This run uses the IHP SG13G2 PDK with a modified .lib file. The gates' delay, capacitance and power values were changed, so the results differ from those of the original IHP SG13G2. The other PDK files (.lef, .gds, wire RC) are unchanged.

## src/rtl/divider_pkg.sv

```systemverilog
// Shared constants for the 4-bit unsigned divider tile.
//   W         : operand/result width (fixed at 4)
//   DZ_QUOT   : quotient reported on divide-by-zero
//   *_LSB     : field positions inside the packed ui_in / uo_out buses
package divider_pkg;

  localparam int unsigned W = 4;

  localparam logic [W-1:0] DZ_QUOT = 4'hF;

  // ui_in = {A, B}
  localparam int unsigned UI_A_LSB = 4;
  localparam int unsigned UI_B_LSB = 0;

  // uo_out = {Q, R}
  localparam int unsigned UO_Q_LSB = 4;
  localparam int unsigned UO_R_LSB = 0;

endpackage

```

## src/rtl/div_restore_stage.sv

```systemverilog
// One restoring-division step.
//   rem_i   : partial remainder from the previous stage (W bits, < div_i)
//   a_bit_i : next dividend bit, MSB first
//   div_i   : divisor B
//   q_o     : quotient bit for this step
//   rem_o   : partial remainder passed to the next stage
module div_restore_stage
  import divider_pkg::*;
(
  input  logic [W-1:0] rem_i,
  input  logic         a_bit_i,
  input  logic [W-1:0] div_i,
  output logic         q_o,
  output logic [W-1:0] rem_o
);

  logic [W:0] shifted;
  logic [W:0] diff;

  always_comb begin
    shifted = {rem_i, a_bit_i};
    diff    = shifted - {1'b0, div_i};
    // With rem_i < div_i the shifted value is at most 2*div_i-1, so a
    // non-negative difference always fits in W bits and the top bit is
    // a reliable sign.
    q_o   = ~diff[W];
    rem_o = q_o ? diff[W-1:0] : shifted[W-1:0];
  end

endmodule

```

## src/rtl/tt_um_unsigned_divider.sv

```systemverilog
// Tiny Tapeout tile: 4-bit unsigned divider with a registered output.
//   clk     : rising-edge clock
//   rst_n   : asynchronous active-low reset
//   ena     : registers update only when 1
//   ui_in   : [7:4] dividend A, [3:0] divisor B
//   uio_in  : ignored
//   uo_out  : [7:4] quotient Q, [3:0] remainder R (registered, 1-cycle latency)
//   uio_out : [0] divide-by-zero flag (registered), [7:1] zero
//   uio_oe  : constant 8'h01
module tt_um_unsigned_divider
  import divider_pkg::*;
(
  input  logic       clk,
  input  logic       rst_n,
  input  logic       ena,
  input  logic [7:0] ui_in,
  input  logic [7:0] uio_in,
  output logic [7:0] uo_out,
  output logic [7:0] uio_out,
  output logic [7:0] uio_oe
);

  logic [W-1:0] op_a;
  logic [W-1:0] op_b;
  logic [W-1:0] quot;
  logic [W-1:0] rem_chain [W+1];
  logic         div_zero;

  logic [7:0]   uo_d, uo_q;
  logic         dz_d, dz_q;

  logic         unused_uio_in;
  assign unused_uio_in = ^uio_in;

  assign op_a = ui_in[UI_A_LSB +: W];
  assign op_b = ui_in[UI_B_LSB +: W];

  assign rem_chain[0] = '0;

  for (genvar i = 0; i < W; i++) begin : g_stage
    div_restore_stage u_stage (
      .rem_i   (rem_chain[i]),
      .a_bit_i (op_a[W-1-i]),
      .div_i   (op_b),
      .q_o     (quot[W-1-i]),
      .rem_o   (rem_chain[i+1])
    );
  end

  assign div_zero = (op_b == '0);

  always_comb begin
    uo_d = uo_q;
    dz_d = dz_q;
    if (ena) begin
      dz_d = div_zero;
      if (div_zero) begin
        uo_d[UO_Q_LSB +: W] = DZ_QUOT;
        uo_d[UO_R_LSB +: W] = op_a;
      end else begin
        uo_d[UO_Q_LSB +: W] = quot;
        uo_d[UO_R_LSB +: W] = rem_chain[W];
      end
    end
  end

  always_ff @(posedge clk or negedge rst_n) begin
    if (!rst_n) begin
      uo_q <= 8'h00;
      dz_q <= 1'b0;
    end else begin
      uo_q <= uo_d;
      dz_q <= dz_d;
    end
  end

  assign uo_out  = uo_q;
  assign uio_out = {7'b0, dz_q};
  assign uio_oe  = 8'h01;

endmodule

```

## config.mk

```make
export PLATFORM = ihp-sg13g2
export DESIGN_NAME = tt_um_unsigned_divider
export DESIGN_NICKNAME = d
export VERILOG_FILES = /design/src/rtl/divider_pkg.sv /design/src/rtl/div_restore_stage.sv /design/src/rtl/tt_um_unsigned_divider.sv
export SDC_FILE = /design/constraint.sdc
export NUM_CORES = 1
export LEC_CHECK = 0
export BUFFER_PORTS_ARGS = -buffer_cell sg13g2_buf_2
export CAP_MARGIN = 20
export CORE_AREA = 20 20 83 86
export CTS_BUF_LIST = sg13g2_buf_8 sg13g2_buf_16
export CTS_CLUSTER_SIZE = 4
export DETAILED_ROUTE_END_ITERATION = 8
export DIE_AREA = 0 0 103 106
export LIB_FILES = /design/modified/sg13g2_stdcell_typ_1p20V_25C.lib
export PLACE_DENSITY = 0.75
export SLEW_MARGIN = 20
export SYNTH_ARGS = -nofsm -noshare
export SYNTH_HDL_FRONTEND = slang
export SYNTH_SLANG_ARGS = --single-unit
export TNS_END_PERCENT = 5
```

## constraint.sdc

```tcl
create_clock -name clk -period 2.05 [get_ports clk]
set_input_delay 0.41 -clock clk [delete_from_list [all_inputs] [get_ports clk]]
set_output_delay 0.41 -clock clk [all_outputs]
set_load 0.02 [all_outputs]
```

## ihp-sg13g2_excerpts/config.mk

```make
# From ihp-sg13g2/config.mk (excerpt)
# The design's config.mk overrides what is set with ?=.
export DONT_USE_CELLS += \
sg13g2_lgcp_1 \
sg13g2_sighold \
sg13g2_slgcp_1 \
sg13g2_dfrbp_2
export MIN_ROUTING_LAYER    ?= Metal2
export MAX_ROUTING_LAYER    ?= Metal5
```

## ihp-sg13g2_excerpts/tech.lef

```lef
# From ihp-sg13g2/lef/sg13g2_tech.lef (excerpt)
LAYER Metal1
  TYPE ROUTING ;
  DIRECTION HORIZONTAL ;
  PITCH 0.42 ;
  WIDTH 0.16 ;
END Metal1
LAYER Metal2
  TYPE ROUTING ;
  DIRECTION VERTICAL ;
  PITCH 0.48 ;
  WIDTH 0.20 ;
END Metal2
LAYER Metal3
  TYPE ROUTING ;
  DIRECTION HORIZONTAL ;
  PITCH 0.42 ;
  WIDTH 0.20 ;
END Metal3
LAYER Metal4
  TYPE ROUTING ;
  DIRECTION VERTICAL ;
  PITCH 0.48 ;
  WIDTH 0.20 ;
END Metal4
LAYER Metal5
  TYPE ROUTING ;
  DIRECTION HORIZONTAL ;
  PITCH 0.42 ;
  WIDTH 0.20 ;
END Metal5
# From ihp-sg13g2/lef/sg13g2_stdcell.lef (excerpt)
SITE CoreSite
  CLASS CORE ;
  SIZE 0.48 BY 3.78 ;
END CoreSite
```

## ihp-sg13g2_excerpts/setRC.tcl

```tcl
# From ihp-sg13g2/setRC.tcl (excerpt)
# Resistance in kohm and capacitance in pF, per um of wire. Final timing uses extracted values instead.
set_layer_rc -layer Metal2 -resistance 2.53519E-03 -capacitance 1.69121E-04
set_layer_rc -layer Metal3 -resistance 1.54329E-03 -capacitance 1.82832E-04
set_layer_rc -layer Metal4 -resistance 6.31424E-04 -capacitance 1.66454E-04
set_layer_rc -layer Metal5 -resistance 6.84051E-04 -capacitance 8.57431E-05
set_wire_rc -signal -resistance 2.07259E-03 -capacitance 1.73072E-04
set_wire_rc -clock -resistance 2.48603E-03 -capacitance 1.44812E-04
```

## ihp-sg13g2_excerpts/modified/cells.lib

```liberty
/* modified .lib: these are not the original PDK's values */
/* Excerpt of the modified library that the flow read. It holds, for a selection of cell families,
   the type with the most total area after synthesis of the first run. Some cells of the worst setup
   path after layout of the first run are included. Some of that path's arcs have their delay table,
   with only the index points near the path's slews and loads. Of an arc's conditions, only those
   that set its delay on the path are kept. Further tables are examples, with their first few index
   points only. Other cells, attributes and tables are omitted. */
/* /design/modified/sg13g2_stdcell_typ_1p20V_25C.lib (modified) */
library (sg13g2_stdcell_typ_1p20V_25C) {
  delay_model : table_lookup;
  capacitive_load_unit (1,pf);
  leakage_power_unit : "1pW";
  time_unit : "1ns";
  voltage_unit : "1V";
  input_threshold_pct_fall : 50;
  input_threshold_pct_rise : 50;
  nom_voltage : 1.2;
  output_threshold_pct_fall : 50;
  output_threshold_pct_rise : 50;
  slew_lower_threshold_pct_fall : 20;
  slew_lower_threshold_pct_rise : 20;
  slew_upper_threshold_pct_fall : 80;
  slew_upper_threshold_pct_rise : 80;
  power_lut_template (POWER_7x7ds1) {
    variable_1 : input_transition_time;
    variable_2 : total_output_net_capacitance;
  }
  lu_table_template (TIMING_DELAY_7x7ds1) {
    variable_1 : input_net_transition;
    variable_2 : total_output_net_capacitance;
  }
  power_lut_template (passive_POWER_7x1ds1) {
    variable_1 : input_transition_time;
  }
  cell (sg13g2_a21oi_1) {
    area : 9.072;
    cell_leakage_power : 58.3833;
    pin (Y) {
      direction : "output";
      function : "!((A1*A2)+B1)";
    }
    pin (A1) {
      direction : "input";
      capacitance : 0.00334545;
    }
    pin (A2) {
      direction : "input";
      capacitance : 0.00338493;
    }
    pin (B1) {
      direction : "input";
      capacitance : 0.0031949;
    }
  }
  cell (sg13g2_a221oi_1) {
    area : 14.5152;
    pin (Y) {
      direction : "output";
      function : "!((A1*A2)+(B1*B2)+C1)";
      timing () {
        related_pin : "B1";
        timing_sense : negative_unate;
        timing_type : combinational;
        when : "(A1 * !A2 * B2 * !C1)";
        cell_rise (TIMING_DELAY_7x7ds1) {
          index_1 ("0.0186, 0.0966");
          index_2 ("0.001, 0.0234");
          values ( \
            "0.121203, 0.376215", \
            "0.155073, 0.413957" \
          );
        }
      }
    }
    pin (A1) {
      direction : "input";
      capacitance : 0.00329287;
    }
    pin (A2) {
      direction : "input";
      capacitance : 0.00333274;
    }
    pin (B1) {
      direction : "input";
      capacitance : 0.00324623;
    }
    pin (B2) {
      direction : "input";
      capacitance : 0.00335285;
    }
    pin (C1) {
      direction : "input";
      capacitance : 0.00317005;
    }
  }
  cell (sg13g2_and2_1) {
    area : 9.072;
    cell_leakage_power : 48.1635;
    pin (X) {
      direction : "output";
      function : "(A*B)";
      timing () {
        related_pin : "A";
        timing_sense : positive_unate;
        timing_type : combinational;
        cell_rise (TIMING_DELAY_7x7ds1) {
          index_1 ("0.0186, 0.0966");
          index_2 ("0.001, 0.0234");
          values ( \
            "0.0556899, 0.113469", \
            "0.0827292, 0.141326" \
          );
        }
      }
    }
    pin (A) {
      direction : "input";
      capacitance : 0.00287309;
    }
    pin (B) {
      direction : "input";
      capacitance : 0.00286582;
    }
  }
  cell (sg13g2_buf_1) {
    area : 7.2576;
    cell_leakage_power : 77.2219;
    pin (X) {
      direction : "output";
      function : "A";
      internal_power () {
        related_pin : "A";
        rise_power (POWER_7x7ds1) {
          index_1 ("0.0186, 0.0966");
          index_2 ("0.001, 0.0234, 0.039");
          values ( \
            "0.0084002, 0.0090029, 0.00898742", \
            "0.00800128, 0.00849529, 0.00860819" \
          );
        }
      }
    }
    pin (A) {
      direction : "input";
      capacitance : 0.002535;
    }
  }
  cell (sg13g2_buf_2) {
    area : 9.072;
    pin (X) {
      direction : "output";
      function : "A";
      timing () {
        related_pin : "A";
        timing_sense : positive_unate;
        timing_type : combinational;
        cell_fall (TIMING_DELAY_7x7ds1) {
          index_1 ("0.0186, 0.0966");
          index_2 ("0.001, 0.0468");
          values ( \
            "0.065321, 0.131148", \
            "0.104142, 0.171359" \
          );
        }
      }
    }
    pin (A) {
      direction : "input";
      capacitance : 0.00293357;
    }
  }
  cell (sg13g2_dfrbpq_1) {
    area : 48.9888;
    cell_leakage_power : 245.048;
    pin (Q) {
      direction : "output";
      function : "IQ";
      timing () {
        related_pin : "CLK";
        timing_sense : non_unate;
        timing_type : rising_edge;
        cell_rise (TIMING_DELAY_7x7ds1) {
          index_1 ("0.0186, 0.0966");
          index_2 ("0.001, 0.0234, 0.039");
          values ( \
            "0.128176, 0.181676, 0.217195", \
            "0.158984, 0.212956, 0.24857" \
          );
        }
      }
    }
    pin (CLK) {
      direction : "input";
      capacitance : 0.00288047;
      internal_power () {
        rise_power (passive_POWER_7x1ds1) {
          index_1 ("0.0186, 0.0966, 0.174");
          values ( \
            "0.0187796, 0.0181228, 0.0181677" \
          );
        }
      }
    }
    pin (D) {
      direction : "input";
      capacitance : 0.0014764;
    }
    pin (RESET_B) {
      direction : "input";
      capacitance : 0.00529013;
    }
    ff (IQ,IQN) {
      clear : "RESET_B'";
      clocked_on : "CLK";
      next_state : "D";
    }
  }
  cell (sg13g2_inv_1) {
    area : 5.4432;
    cell_leakage_power : 44.7323;
    pin (Y) {
      direction : "output";
      function : "!(A)";
      timing () {
        related_pin : "A";
        timing_sense : negative_unate;
        timing_type : combinational;
        cell_rise (TIMING_DELAY_7x7ds1) {
          index_1 ("0.0186, 0.0966");
          index_2 ("0.001, 0.0234");
          values ( \
            "0.0176856, 0.0730113", \
            "0.0342567, 0.109546" \
          );
        }
      }
    }
    pin (A) {
      direction : "input";
      capacitance : 0.00272408;
    }
  }
  cell (sg13g2_mux2_1) {
    area : 18.144;
    cell_leakage_power : 110.853;
    pin (X) {
      direction : "output";
      function : "(!S*A0)+(S*A1)";
      timing () {
        related_pin : "A1";
        timing_sense : positive_unate;
        timing_type : combinational;
        cell_fall (TIMING_DELAY_7x7ds1) {
          index_1 ("0.0186, 0.0966");
          index_2 ("0.001, 0.0234");
          values ( \
            "0.0717752, 0.127108", \
            "0.0952195, 0.151283" \
          );
        }
      }
    }
    pin (A0) {
      direction : "input";
      capacitance : 0.00236347;
    }
    pin (A1) {
      direction : "input";
      capacitance : 0.00245192;
    }
    pin (S) {
      direction : "input";
      capacitance : 0.00429276;
    }
  }
  cell (sg13g2_nand2_1) {
    area : 7.2576;
    cell_leakage_power : 29.2484;
    pin (Y) {
      direction : "output";
      function : "!(A*B)";
    }
    pin (A) {
      direction : "input";
      capacitance : 0.00259734;
    }
    pin (B) {
      direction : "input";
      capacitance : 0.00268031;
    }
  }
  cell (sg13g2_nand2b_1) {
    area : 9.072;
    pin (Y) {
      direction : "output";
      function : "!(!A_N*B)";
      timing () {
        related_pin : "A_N";
        timing_sense : positive_unate;
        timing_type : combinational;
        cell_rise (TIMING_DELAY_7x7ds1) {
          index_1 ("0.0966, 0.174");
          index_2 ("0.001, 0.0234, 0.039");
          values ( \
            "0.110219, 0.195416, 0.251799", \
            "0.137353, 0.223329, 0.279623" \
          );
        }
      }
    }
    pin (A_N) {
      direction : "input";
      capacitance : 0.00201796;
    }
    pin (B) {
      direction : "input";
      capacitance : 0.00272283;
    }
  }
  cell (sg13g2_nor2_1) {
    area : 7.2576;
    cell_leakage_power : 56.388;
    pin (Y) {
      direction : "output";
      function : "!(A+B)";
      timing () {
        related_pin : "A";
        timing_sense : negative_unate;
        timing_type : combinational;
        cell_rise (TIMING_DELAY_7x7ds1) {
          index_1 ("0.0186, 0.0966");
          index_2 ("0.001, 0.0234");
          values ( \
            "0.030622, 0.126229", \
            "0.0478957, 0.148949" \
          );
        }
      }
    }
    pin (A) {
      direction : "input";
      capacitance : 0.00273661;
    }
    pin (B) {
      direction : "input";
      capacitance : 0.00262715;
    }
  }
  cell (sg13g2_o21ai_1) {
    area : 9.072;
    cell_leakage_power : 68.3856;
    pin (Y) {
      direction : "output";
      function : "!((A1+A2)*B1)";
      timing () {
        related_pin : "B1";
        timing_sense : negative_unate;
        timing_type : combinational;
        when : "(!A1 * A2)";
        cell_rise (TIMING_DELAY_7x7ds1) {
          index_1 ("0.0186, 0.0966, 0.174");
          index_2 ("0.001, 0.0234");
          values ( \
            "0.0314536, 0.124636", \
            "0.0599904, 0.176707", \
            "0.0750148, 0.22014" \
          );
        }
      }
      internal_power () {
        related_pin : "B1";
        rise_power (POWER_7x7ds1) {
          index_1 ("0.0186, 0.0966");
          index_2 ("0.001, 0.0234");
          values ( \
            "0.00200232, 0.00260952", \
            "0.00182099, 0.00233046" \
          );
        }
      }
    }
    pin (A1) {
      direction : "input";
      capacitance : 0.00333783;
    }
    pin (A2) {
      direction : "input";
      capacitance : 0.00330719;
    }
    pin (B1) {
      direction : "input";
      capacitance : 0.00317753;
    }
  }
  cell (sg13g2_or2_2) {
    area : 10.8864;
    cell_leakage_power : 65.5664;
    pin (X) {
      direction : "output";
      function : "(A+B)";
    }
    pin (A) {
      direction : "input";
      capacitance : 0.00206312;
    }
    pin (B) {
      direction : "input";
      capacitance : 0.00191825;
    }
  }
  cell (sg13g2_or3_2) {
    area : 14.5152;
    pin (X) {
      direction : "output";
      function : "(A+B+C)";
      timing () {
        related_pin : "C";
        timing_sense : positive_unate;
        timing_type : combinational;
        cell_fall (TIMING_DELAY_7x7ds1) {
          index_1 ("0.0966, 0.174");
          index_2 ("0.001, 0.0468, 0.078");
          values ( \
            "0.152156, 0.230343, 0.265924", \
            "0.175537, 0.254465, 0.289799" \
          );
        }
      }
    }
    pin (A) {
      direction : "input";
      capacitance : 0.00217198;
    }
    pin (B) {
      direction : "input";
      capacitance : 0.00211809;
    }
    pin (C) {
      direction : "input";
      capacitance : 0.00201324;
    }
  }
  cell (sg13g2_tiehi) {
    area : 7.2576;
    cell_leakage_power : 27.2911;
    pin (L_HI) {
      direction : "output";
      function : "1";
    }
  }
  cell (sg13g2_xnor2_1) {
    area : 14.5152;
    pin (Y) {
      direction : "output";
      function : "!(A^B)";
      timing () {
        related_pin : "A";
        timing_sense : positive_unate;
        timing_type : combinational;
        when : "B";
        cell_fall (TIMING_DELAY_7x7ds1) {
          index_1 ("0.0966, 0.174, 0.3294");
          index_2 ("0.001, 0.0234");
          values ( \
            "0.0971279, 0.185362", \
            "0.118458, 0.207127", \
            "0.149093, 0.238749" \
          );
        }
      }
    }
    pin (A) {
      direction : "input";
      capacitance : 0.00483474;
    }
    pin (B) {
      direction : "input";
      capacitance : 0.00437595;
    }
  }
  cell (sg13g2_xor2_1) {
    area : 14.5152;
    cell_leakage_power : 75.775;
    pin (X) {
      direction : "output";
      function : "(A^B)";
    }
    pin (A) {
      direction : "input";
      capacitance : 0.00494093;
    }
    pin (B) {
      direction : "input";
      capacitance : 0.00441662;
    }
  }
}
```

# results with the modified .lib
Word level (Yosys, flattened, before mapping)
Index checks and enable logic that the tools add are counted.
{ "op_classes": {"add_sub_neg": 4, "muxes": 5, "bitwise_logic": 4, "n_reduce_logical": 1} }
{ "ops": {"columns": ["cell", "n"], "rows": [
  ["$mux 4", 4],
  ["$sub 5x4->5", 3],
  ["$mux 8", 1],
  ["$sub 1x4->5", 1],
  ["$logic_not 4->1", 1],
  ["$not 1->1", 4]
]} }
{ "word_totals": {"register_bits": 9, "in_bits": 19, "out_inout_bits": 24, "word_cells": 16} }

Depth between registers and ports, before layout
Gate-level depths: netlist of the first run.
{ "logic_depth": {"depth_word": 9, "ltp_mapped": 12} }

Hierarchy
A second synthesis of the first run with hierarchy kept.
{ "unflattened": {"hier_cells": 206, "area_unflattened_um2": 2427.4} }
{ "by_module_without_submodules": {"columns": ["module", "instances", "cells_per_inst", "area_per_inst_um2"], "rows": [
  ["div_restore_stage", 4, 39, 391.8],
  ["tt_um_unsigned_divider", 1, 50, 860.0]
]} }

Worst setup path after synthesis of the first run
OpenSTA, ideal clock, no wires.
{ "synth_path": {"kind": "input-to-reg", "start": "in ui_in[5]", "end": "reg uo_q[1] (netlist: uo_out[1])", "setup_ns": 0.098, "arrival_time_ns": 1.915, "required_time_ns": 1.952, "setup_slack_ns": 0.037, "stages": 12, "path_buffers": 1, "path_cell_list": "nand2b_2 > nand3_1 > buf_4 > a21oi_2 > a21o_1 > nand4_1 > a21o_2 > a221oi_1 > nand2b_1 > a221oi_1 > xnor2_1 > mux2_1"} }
{ "synth_via": {"elab_chain_cells": 5} }
{ "synth_lines": {"columns": ["item", "line_no", "text"], "rows": [
  ["start: declaration", "tt_um_unsigned_divider.sv:16", "input logic [7:0] ui_in,"],
  ["$sub 5x4->5", "div_restore_stage.sv:22", "diff = shifted - {1'b0, div_i};"],
  ["$mux 4", "div_restore_stage.sv:27", "rem_o = q_o ? diff[W-1:0] : shifted[W-1:0];"],
  ["$sub 5x4->5", "div_restore_stage.sv:22", null],
  ["$mux 4", "div_restore_stage.sv:27", null],
  ["$mux 8 *", "tt_um_unsigned_divider.sv:57", "if (div_zero) begin"],
  ["end signal: assignment", "tt_um_unsigned_divider.sv:72", "uo_q <= uo_d;"],
  ["end: declaration", "tt_um_unsigned_divider.sv:29", "logic [7:0] uo_d, uo_q;"]
]} }
Every way passes the cells marked *; elsewhere a longest branch is shown, timed or not.
A chain may end at the register's enable or synchronous reset.

Final worst setup path of the first run
{ "layout_path": {"start": "in ui_in[3]", "end": "reg uo_q[1] (netlist: uo_out[1])"} }
{ "layout_via": {"elab_chain_cells": 9, "elab_cells_between_ends": 10, "cone_classes": "add/sub: 4; mux: 5; reduce/logical: 1"} }
{ "layout_lines": {"columns": ["item", "line_no"], "rows": [
  ["$sub 1x4->5", "div_restore_stage.sv:22"],
  ["$mux 4", "div_restore_stage.sv:27"],
  ["$sub 5x4->5", "div_restore_stage.sv:22"],
  ["$mux 4", "div_restore_stage.sv:27"],
  ["$sub 5x4->5", "div_restore_stage.sv:22"],
  ["$mux 4", "div_restore_stage.sv:27"],
  ["$sub 5x4->5", "div_restore_stage.sv:22"],
  ["$mux 4", "div_restore_stage.sv:27"],
  ["$mux 8 *", "tt_um_unsigned_divider.sv:57"]
]} }
Marks and branches as above.

The excerpt's cells in the synthesized netlist of the first run
{ "synth_cells_by_type": {"columns": ["cell", "n", "area_um2"], "rows": [
  ["dfrbpq_1", 9, 440.9],
  ["o21ai_1", 14, 127.0],
  ["buf_1", 17, 123.4],
  ["nand2_1", 13, 94.3],
  ["a21oi_1", 9, 81.6],
  ["a221oi_1", 4, 58.1],
  ["nor2_1", 8, 58.1],
  ["mux2_1", 3, 54.4],
  ["inv_1", 8, 43.5],
  ["nand2b_1", 4, 36.3],
  ["or2_2", 3, 32.7],
  ["or3_2", 2, 29.0],
  ["xor2_1", 2, 29.0],
  ["and2_1", 3, 27.2],
  ["xnor2_1", 1, 14.5],
  ["tiehi", 1, 7.3],
  ["types not in the excerpt (16)", 39, 468.0],
  ["all cells", 140, 1725.4]
]} }

Worst setup path after layout of the first run, arc by arc
Loads are pin plus wire capacitance. Wire resistance can move a delay away from a plain table lookup.
{ "layout_path_start": {"kind": "input-to-reg", "port_arrival_ns": 0.4100} }
{ "layout_arcs": {"columns": ["cell", "pins", "edge_in_out", "input_wire_delay_ns", "in_slew_ns", "load_cap_pF", "cell_delay_ns", "out_arrival_ns"], "rows": [
  ["buf_2", "A->X", "fall->fall", 0.0001, 0.0003, 0.0148, 0.0759, 0.4861],
  ["buf_1", "A->X", "fall->fall", 0.0001, 0.0365, 0.0070, 0.0804, 0.5666],
  ["o21ai_1", "A2->Y", "fall->rise", 0.0000, 0.0335, 0.0053, 0.1136, 0.6802],
  ["a21oi_1", "A2->Y", "rise->fall", 0.0001, 0.1056, 0.0161, 0.1843, 0.8646],
  ["or3_2", "C->X", "fall->fall", 0.0002, 0.1451, 0.0086, 0.1798, 1.0446],
  ["o21ai_1", "B1->Y", "fall->rise", 0.0001, 0.0432, 0.0085, 0.0739, 1.1186],
  ["nand4_1", "A->Y", "rise->fall", 0.0001, 0.1423, 0.0046, 0.1623, 1.2811],
  ["a21o_2", "A1->X", "fall->fall", 0.0000, 0.1370, 0.0182, 0.2386, 1.5197],
  ["a221oi_1", "B1->Y", "fall->rise", 0.0002, 0.0658, 0.0034, 0.1687, 1.6886],
  ["nand2b_1", "A_N->Y", "rise->rise", 0.0000, 0.1429, 0.0053, 0.1428, 1.8314],
  ["a221oi_1", "A2->Y", "rise->fall", 0.0000, 0.0602, 0.0070, 0.1274, 1.9588],
  ["xnor2_1", "A->Y", "fall->fall", 0.0001, 0.1175, 0.0041, 0.1151, 2.0740],
  ["mux2_1", "A1->X", "fall->fall", 0.0000, 0.0552, 0.0021, 0.0856, 2.1596]
]} }
{ "layout_path_end": {"arrival_time_ns": 2.1596, "required_time_ns": 2.0897, "setup_slack_ns": -0.0699} }

# results with the modified .lib
==> impl_metrics.py, run 1 <==
metrics = {
    "run_status": {
        "outcome": "finished, violations left",
        "violations": "setup timing",
    },
    "synth": {
        "syn_area_um2": 1725,
        "syn_inst": 140,
        "synth_area_leaders": "dfrbpq_1 26%, o21ai_1 7.4%, buf_1 7.2%, nand2_1 5.5%, a21oi_1 4.7%",
        "ys_seq_area_share_pct": 25.55,
        "ys.flop_type": "dfrbpq_1",
        "synth_top_area_share_pct": 25.55,
        "ys_types": 32,
        "yosys.area.top_type": "dfrbpq_1",
        "syn-mean-instance-area_um2": 12.32,
        "ys_warn_count": 1,
        "ys_ff_latch": 9,
    },
    "cts": {
        "cts.sinks": 9,
        "htree_levels": 1,
        "cts_tree": "built",
        "numCtsBuffers": 3,
        "clock_latency_ns": 0.13,
        "cts.path.max_buffers": 2,
        "cts_root_buf": "buf_8",
        "path_clk_slew_ns": 0.03,
    },
    "grt": {
        "grt_max_degree": 9,
        "grtUsagemetal2_pct": 16.60,
        "globalRoute.totalOverflow": 0,
        "grt_busiest_layer": "Metal2",
        "grt_usage_pct": 5.472,
        "grt.metal4_usage_pct": 0,
        "antenna_found_initial": 0,
        "grt_pass1_wl_um": 6580,
        "grt_pass1_vias": 1033,
        "use_metal3_pct": 6.814,
    },
    "sta": {
        "fin_skew_ns": 0,
        "timing.final.crit_share_pct": 103.4,
        "fanout_violations": 0,
        "slew_viol_final": 0,
        "setup_violations": 2,
        "rsz0062_at_grt": "true",
        "slew_headroom_pct": 89.76,
        "hold_viol_final": 0,
        "setup_slack_ns": -0.06992,
        "max_freq_ghz": 0.4717,
        "period_needed_ns": 2.120,
        "tightest_slew_ns": 0.2568,
    },
    "final_layout": {
        "fin_nets": 213,
        "multi_input_area_um2": 1031,
        "seqCellArea_um2": 440.9,
        "area_growth_pct": 31.02,
        "drive_gt1_share_pct": 21.76,
        "final_cell_area_um2": 2261,
        "diodes": 0,
        "fin_cells": 193,
        "fillers": 228,
    },
    "drt": {
        "drtIter0Drc": 123,
        "via_per_inst": 5.549,
        "first_pass_iters": 4,
        "routed_wl_um": 4175,
        "route.detailed.drc": 0,
        "via_count": 1071,
        "wl_per_cell_um": 21.63,
        "antenna_left": 0,
    },
    "placed_design": {
        "placed_cells": 186,
        "pre_cts_slack_ns": -0.2418,
        "port_buffers": 19,
        "placed_cell_area_um2": 2072,
        "place_hpwl_um": 3542,
        "routabilityCongestion": 0.5561,
    },
    "worst_setup_path": {
        "crit_path_start_kind": "input port",
        "required_ns": 2.09,
        "worstSetupPathType": "in2reg",
        "crit_fanout": 4,
        "arrival_ns": 2.16,
        "critPathCaptureType": "register",
    },
    "die": {
        "die_area_um2": 10920,
        "start_util_pct": 45.72,
        "die_w_um": 103,
        "ios": 43,
        "core_region_area_um2": 3774,
        "rows": 16,
        "die_h_um": 106,
        "taps": 0,
    },
    "job": {
        "maxCapViolations": 0,
    },
    "pwr": {
        "p_leak_nw": 52.56,
        "power_uw": 869.9,
        "p_per_area_nw_per_um2": 384.8,
        "peakVddDrop_uv": 720.0,
    },
    "min_path": {
        "hp-class": "reg2reg",
    },
}
-- final timing paths --
| kind | startpoint | end | slack (ns) | depth (start not counted) |
|---|---|---|---|---|
| hold / removal | uo_out[1]$_DFFE_PN0P_ | uo_out[1]$_DFFE_PN0P_ | 0.25 | 1 |
| setup reg to reg | dz_q$_DFFE_PN0P_ | dz_q$_DFFE_PN0P_ | 1.65 | 2 |
| min in group asynchronous | rst_n | uo_out[7]$_DFFE_PN0P_ | 0.44 | 1 |
| setup / recovery | ui_in[3] | uo_out[1]$_DFFE_PN0P_ | -0.07 | 13 |
| hold reg to reg | uo_out[1]$_DFFE_PN0P_ | uo_out[1]$_DFFE_PN0P_ | 0.25 | 1 |
| max in group asynchronous | rst_n | uo_out[0]$_DFFE_PN0P_ | 1.34 | 2 |
-- state kept, by name (all words and copies together), names as in the netlist --
register and flops:
dz_q 1, uo_out 8
-- critical path, cell delays in order --
cell	delay [ns]
buf_2	0.08
buf_1	0.08
o21ai_1	0.11
a21oi_1	0.18
or3_2	0.18
o21ai_1	0.07
nand4_1	0.16
a21o_2	0.24
a221oi_1	0.17
nand2b_1	0.14
a221oi_1	0.13
xnor2_1	0.12
mux2_1	0.09
-- cell type report --
cell class | instances | share of cell area [%]
Tie cell | 15 | 4.815
Inverter | 9 | 2.247
Multi-Input combinational cell | 99 | 45.59
Timing Repair Buffer | 57 | 24.48
Sequential cell | 9 | 19.50
Clock inverter | 1 | 0.2408
Clock buffer | 3 | 3.130
-- layer usage --
layer	wire [um]	share of wire, %	up-vias
Metal5	0	0	-
Metal3	1530	37	53
Metal4	292	7.0	0
Metal2	2351	56	452
Metal1	-	-	566
-- cells in the final DEF (no fill, tap or decap), types with 2 or more instances in the layout --
cell	synthesis	routed
nor2b_1	3	3
a21oi_2	3	3
buf_1	17	32
nor3_1	4	3
nand3_1	6	6
buf_8	2	7
and2_1	3	3
o21ai_1	14	14
or2_2	3	3
inv_1	8	9
a21o_1	4	4
dfrbpq_1	9	9
and3_1	2	2
nand3b_1	3	3
nand2b_2	2	2
or3_2	2	2
a221oi_1	4	4
nand2_1	13	13
buf_2	0	20
nor2_1	8	7
nand2b_1	4	4
mux2_1	3	3
xor2_1	2	2
tielo	1	14
a21oi_1	9	9
a22oi_1	3	3
-- metrics by stage --
step                utilization, %  hold WS, ns  TNS [ns]
floorplan                        -       0.2499         0
CTS                          58.94       0.2486  -0.02845
global route                 59.90       0.2526   -0.3870
finish                       59.90       0.2470   -0.1008
detailed placement           54.90       0.2413   -0.4456
global placement             54.90       0.2401   -0.2818
-- synthesized netlist by cell type (all sizes together), types with 4 or more instances --
library cell  instances
buf                  21
o21ai                14
nand2                13
a21oi                12
dfrbpq                9
inv                   9
nor2                  8
nand2b                6
nand3                 6
a21o                  5
a221oi                4
nor3                  4
-- logic make-up after synthesis --
family | after synthesis | synth area share, %
compound gates | 38 | 23.65
flops | 9 | 25.55
other cells | 2 | 0.8413
mux | 3 | 3.155
buf+inv | 30 | 14.51
simple gates | 55 | 29.76
xor+xnor | 3 | 2.524
-- where the power goes --
part	internal, mW	switching [mW]
Sequential	0.448	0.00639
Combinational	0.111	0.0983
Clock	0.160	0.0461
Total	0.719	0.151
-- repair_timing --
item	4_1_cts	5_1_grt
gates resized for setup	4	3
endpoints found under the setup margin	2	3
setup buffers	3	0
hold buffers	0	0
pin swaps	11	1
Note: power is estimated with default switching activity, not from simulation.
==> run 2, diff against run 1 <==
SETUP_SLACK_MARGIN = 0.5   (was not set)
# results with the modified .lib
==> run 2 against run 1 <==
The flow still finishes with violations (setup timing). Clock skew unchanged. Maximum frequency increased by 0.85%. Cell area grew 2.3%. Setup slack improved by 0.018 ns.
==> impl_metrics.py, run 2 (synthesis gave the netlist of run 1 again) <==
metrics = {
    "grt": {
        "grt_usage_pct": 5.298,
        "globalRoute.totalOverflow": 0,
        "grt_pass1_vias": 1028,
        "grt_pass1_wl_um": 6516,
        "antenna_found_initial": 0,
        "grt_max_degree": 9,
    },
    "die": {
        "rows": 16,
        "start_util_pct": 45.72,
        "die_w_um": 103,
        "ios": 43,
        "taps": 0,
        "core_region_area_um2": 3774,
        "die_area_um2": 10920,
        "die_h_um": 106,
    },
    "worst_setup_path": {
        "crit_fanout": 5,
        "critPathCaptureType": "register",
        "crit_path_start_kind": "input port",
        "arrival_ns": 2.14,
        "critPathTopFamily": "compound AO/OA/AOI/OAI gates",
        "required_ns": 2.09,
        "cp_slowest_stage_delay_ns": 0.21,
        "worstSetupPathType": "in2reg",
        "cp.depth": 14,
        "r2r_slack_ns": 1.67,
        "cp_num_buf_inv": 4,
        "reg2reg_depth": 2,
        "path_cells": "buf_16 > nand2b_2 > nand3_1 > buf_4 > buf_1 > buf_2 > a221oi_1 > or3_2 > a21o_2 > nand3_1 > a21o_1 > a221oi_1 > xnor2_1 > mux2_1",
        "critPathSlowestCell": "a21o_1",
    },
    "sta": {
        "hold_viol_final": 0,
        "slew_headroom_pct": 92.03,
        "period_needed_ns": 2.102,
        "tightest_slew_ns": 0.1998,
        "fanout_violations": 0,
        "slew_viol_final": 0,
        "setup_violations": 2,
        "timing.final.crit_share_pct": 102.5,
        "max_freq_ghz": 0.4757,
        "whs_ns": 0.2443,
        "rsz0062_at_grt": "true",
        "setup_slack_ns": -0.05210,
        "fin_skew_ns": 0,
    },
    "cts": {
        "cts_tree": "built",
        "numCtsBuffers": 3,
        "cts_root_buf": "buf_8",
        "postCtsHoldBufs": 0,
        "cts.path.max_buffers": 2,
        "path_clk_slew_ns": 0.02,
        "htree_levels": 1,
        "clock_latency_ns": 0.13,
        "cts.sinks": 9,
    },
    "run_status": {
        "violations": "setup timing",
        "outcome": "finished, violations left",
    },
    "drt": {
        "routed_wl_um": 4000,
        "wl_metal2_um": 2300,
        "drtIter0Drc": 40,
        "wl_metal4_um": 76,
        "antenna_left": 0,
        "wl_metal3_um": 1623,
        "via_count": 1051,
        "highest_layer": "Metal4",
        "route.detailed.drc": 0,
        "first_pass_iters": 4,
        "wl_per_cell_um": 20.73,
        "via_per_inst": 5.446,
    },
    "pwr": {
        "p_per_area_nw_per_um2": 378.3,
        "p_leak_nw": 54.45,
        "power_uw": 875.2,
        "peakVddDrop_uv": 839.1,
    },
    "final_layout": {
        "fillers": 203,
        "final_common_cell": "buf_1",
        "diodes": 0,
        "multi_input_area_um2": 1049,
        "largest_reg_flops": 8,
        "drive_gt1_share_pct": 24.35,
        "fin_nets": 213,
        "seqCellArea_um2": 440.9,
        "area_growth_pct": 34.07,
        "most-common-layout-cells": "31 x buf_1, 19 x buf_2, 14 x o21ai_1, 14 x tielo, 12 x nand2_1",
    },
    "min_path": {
        "hp-class": "reg2reg",
        "hold_path_depth": 1,
    },
    "placed_design": {
        "port_buffers": 19,
        "place_hpwl_um": 3384,
        "routabilityCongestion": 0.5415,
    },
    "job": {
        "maxCapViolations": 0,
    },
}
run 2: layer usage:
metal	track usage [%]	vias to the layer above
Metal5	0	-
Metal3	6.814	20
Metal4	0	0
Metal2	15.77	466
Metal1	-	565
run 2: worst reg2reg max path: cells and delay by family, from the launching register on:
family	cells	stage delay, ns
AO/OA/AOI/OAI	1	0.05
flip-flops	1	0.15
AND/OR/NAND/NOR	1	0.07
run 2: worst paths after layout:
path,from,to
worst min register to register,uo_out[1]$_DFFE_PN0P_,uo_out[1]$_DFFE_PN0P_
worst min-delay path,uo_out[1]$_DFFE_PN0P_,uo_out[1]$_DFFE_PN0P_
worst max register to register,uo_out[7]$_DFFE_PN0P_,uo_out[7]$_DFFE_PN0P_
min in group asynchronous,rst_n,dz_q$_DFFE_PN0P_
max in group asynchronous,rst_n,uo_out[0]$_DFFE_PN0P_
worst max-delay path,ui_in[6],uo_out[1]$_DFFE_PN0P_
run 2: stage by stage:
| stage | std cells | area, um^2 | TNS (ns) | util [%] | setup WS, ns |
|---|---|---|---|---|---|
| after CTS | 192 | 2259 | -0.1194 | 59.86 | -0.07861 |
| after global placement | 184 | 2056 | -0.1525 | 54.47 | -0.1029 |
| after floorplan | 153 | 1820 | 0 | - | 0.07355 |
| final | 193 | 2313 | -0.1026 | 61.30 | -0.05210 |
| after detailed placement | 184 | 2056 | -0.4180 | 54.47 | -0.2206 |
| after global routing | 193 | 2313 | -0.3871 | 61.30 | -0.2064 |
run 2: power by group:
| group | internal [mW] | switching [mW] |
|---|---|---|
| logic | 0.117 | 0.0995 |
| clock network | 0.160 | 0.0453 |
| registers | 0.448 | 0.00599 |
run 2: what timing repair did:
| item | 4_1_cts | 5_1_grt |
|---|---|---|
| setup buffers | 4 | 1 |
| setup endpoints to repair | 5 | 5 |
| resized for setup | 10 | 6 |
| pin swaps | 19 | 18 |
run 2: final cells by class:
| type | count | share of cell area (%) |
|---|---|---|
| clock inverter | 1 | 0.2353 |
| sequential | 9 | 19.06 |
| inverter | 9 | 2.196 |
| multi-input combinational | 99 | 45.33 |
| clock buffer | 3 | 3.059 |
| timing repair buffer | 57 | 25.41 |
| tie | 15 | 4.706 |
==> run 3, diff against run 2 <==
SKIP_LAST_GASP = 1   (was not set)
# results with the modified .lib
==> run 3 against run 2 <==
Sequential share of layout area increased by 0.35 points. Critical endpoint unchanged. Total power is 0.65% lower. Clock power hardly changed. The run still ends with setup timing unresolved. First-iteration DRC count up 140%. Final cell count is the same. Global-route usage is essentially flat. Clock-buffer cell count did not move. Highest routed layer unchanged. Largest power group unchanged. Core utilization shrank 1.1 points.
==> impl_metrics.py, run 3 (synthesis gave the netlist of run 1 again) <==
metrics = {
    "worst_setup_path": {
        "arrival_ns": 2.16,
        "required_ns": 2.09,
        "crit_path_start_kind": "input port",
        "worstSetupPathType": "in2reg",
        "crit_fanout": 5,
        "critPathCaptureType": "register",
    },
    "cts": {
        "numCtsBuffers": 3,
        "clock_latency_ns": 0.13,
        "path_clk_slew_ns": 0.02,
        "htree_levels": 1,
        "cts.sinks": 9,
        "cts.path.max_buffers": 2,
        "cts_root_buf": "buf_8",
        "cts_tree": "built",
    },
    "pwr": {
        "p_per_area_nw_per_um2": 382.8,
        "clockPowerShare_pct": 23.6,
        "net-switching-power_uw": 150.2,
        "p_int_uw": 719.3,
        "sw_frac_of_total_pct": 17.27,
        "power_frac_seq_pct": 52.2,
        "p_leak_nw": 54.65,
        "peakVddDrop_uv": 847.7,
        "power_frac_comb_pct": 24.2,
    },
    "sta": {
        "timing.final.crit_share_pct": 103.5,
        "setup_violations": 2,
        "setup_slack_ns": -0.07194,
        "max_freq_ghz": 0.4713,
        "fin_skew_ns": 0,
        "setup_tns_ns": -0.1236,
        "fanout_violations": 0,
        "period_needed_ns": 2.122,
        "hold_viol_final": 0,
        "rsz0062_at_grt": "true",
        "slew_headroom_pct": 92.15,
        "tightest_slew_ns": 0.1968,
        "slew_viol_final": 0,
    },
    "die": {
        "ios": 43,
        "core_region_area_um2": 3774,
        "rows": 16,
        "taps": 0,
        "die_w_um": 103,
        "die_h_um": 106,
        "start_util_pct": 45.72,
        "die_area_um2": 10920,
    },
    "final_layout": {
        "largest_reg_flops": 8,
        "diodes": 0,
        "fin_nets": 213,
        "fin_cells": 193,
        "most-common-layout-cells": "33 x buf_1, 19 x buf_2, 14 x o21ai_1, 14 x tielo, 13 x nand2_1",
        "drive_gt1_share_pct": 22.28,
        "area_growth_pct": 31.65,
        "final_common_cell": "buf_1",
    },
    "run_status": {
        "violations": "setup timing",
        "outcome": "finished, violations left",
    },
    "grt": {
        "antenna_found_initial": 0,
        "grt_pass1_vias": 1025,
        "grt_pass1_wl_um": 6523,
        "grt_usage_pct": 5.308,
        "globalRoute.totalOverflow": 0,
        "grt_max_degree": 9,
    },
    "drt": {
        "highest_layer": "Metal4",
        "drtIter0Drc": 96,
        "first_pass_iters": 4,
        "wl_metal4_um": 103,
        "wl_metal3_um": 1651,
        "route.detailed.drc": 0,
        "antenna_left": 0,
        "wl_metal2_um": 2230,
        "wl_per_cell_um": 20.65,
        "routed_wl_um": 3985,
        "via_count": 1063,
        "via_per_inst": 5.508,
    },
    "job": {
        "maxCapViolations": 0,
    },
    "placed_design": {
        "place_hpwl_um": 3384,
        "port_buffers": 19,
        "placed_cells": 184,
        "routabilityCongestion": 0.5415,
        "pre_cts_slack_ns": -0.2206,
    },
    "min_path": {
        "hp-class": "reg2reg",
    },
}
run 3: cell count changes in the layout (fill, tap and decap cells not counted):
cell / delta
buf_1: +2
buf_8: -2
nand2_2: -1
a21oi_2: -1
nand2_1: +1
a21oi_1: +1
run 3: repair_timing:
item,in CTS,in global routing
setup endpoints to repair,5,5
hold buffers,0,0
setup buffers,4,1
endpoints found under the hold margin,0,0
resized for setup,6,4
pin swaps,10,12
run 3: per-stage QoR:
stage	utilization (%)	power [mW]	instance area (um^2)	hold slack, ns
2_1_floorplan	-	0.5841	1820	0.2499
3_3_place_gp	54.47	0.6421	2056	0.2399
3_5_place_dp	54.47	0.6489	2056	0.2420
4_1_cts	59.18	0.8659	2234	0.2477
5_1_grt	60.19	0.8998	2272	0.2542
6_report	60.19	0.8695	2272	0.2443
run 3: power groups by stage:
stage	combinational (mW)	sequential, mW	clock, mW
floorplan	0.115	0.469	0
global placement	0.185	0.457	0
detailed placement	0.191	0.458	0
CTS	0.203	0.455	0.208
global route	0.229	0.456	0.215
finish	0.210	0.454	0.205
run 3: path summary, 6_finish.rpt:
| path | end | cells past startpoint | slack, ns | start |
|---|---|---|---|---|
| worst max-delay path | uo_out[1]$_DFFE_PN0P_ | 14 | -0.07 | ui_in[6] |
| worst min-delay path | uo_out[1]$_DFFE_PN0P_ | 1 | 0.24 | uo_out[1]$_DFFE_PN0P_ |
| worst max register to register | uo_out[7]$_DFFE_PN0P_ | 2 | 1.67 | uo_out[7]$_DFFE_PN0P_ |
| worst min register to register | uo_out[1]$_DFFE_PN0P_ | 1 | 0.24 | uo_out[1]$_DFFE_PN0P_ |
| max in group asynchronous | uo_out[0]$_DFFE_PN0P_ | 2 | 1.37 | rst_n |
| min in group asynchronous | dz_q$_DFFE_PN0P_ | 1 | 0.46 | rst_n |
run 3: worst max-delay path, cell delays in order:
cell and delay (ns):
buf_16 0.05, nand2b_2 0.10, nand3_1 0.11, buf_4 0.12, buf_1 0.09, buf_1 0.09
a221oi_1 0.19, or3_2 0.12, a21o_2 0.11, nand3_1 0.16, a21o_1 0.21, a221oi_1 0.19
xnor2_1 0.12, mux2_1 0.07
run 3: layout make-up:
type / instances / area, um^2
Inverter: 9 / 50.80
Tie cell: 15 / 108.9
Fill cell: 207 / 1502
Clock inverter: 1 / 5.443
Sequential cell: 9 / 440.9
Timing Repair Buffer: 57 / 555.2
Clock buffer: 3 / 70.76
Multi-Input combinational cell: 99 / 1040
run 3: metal layers:
layer	track usage, %	vias up
Metal3	6.912	23
Metal1	-	566
Metal5	0	-
Metal2	15.68	474
Metal4	0	0
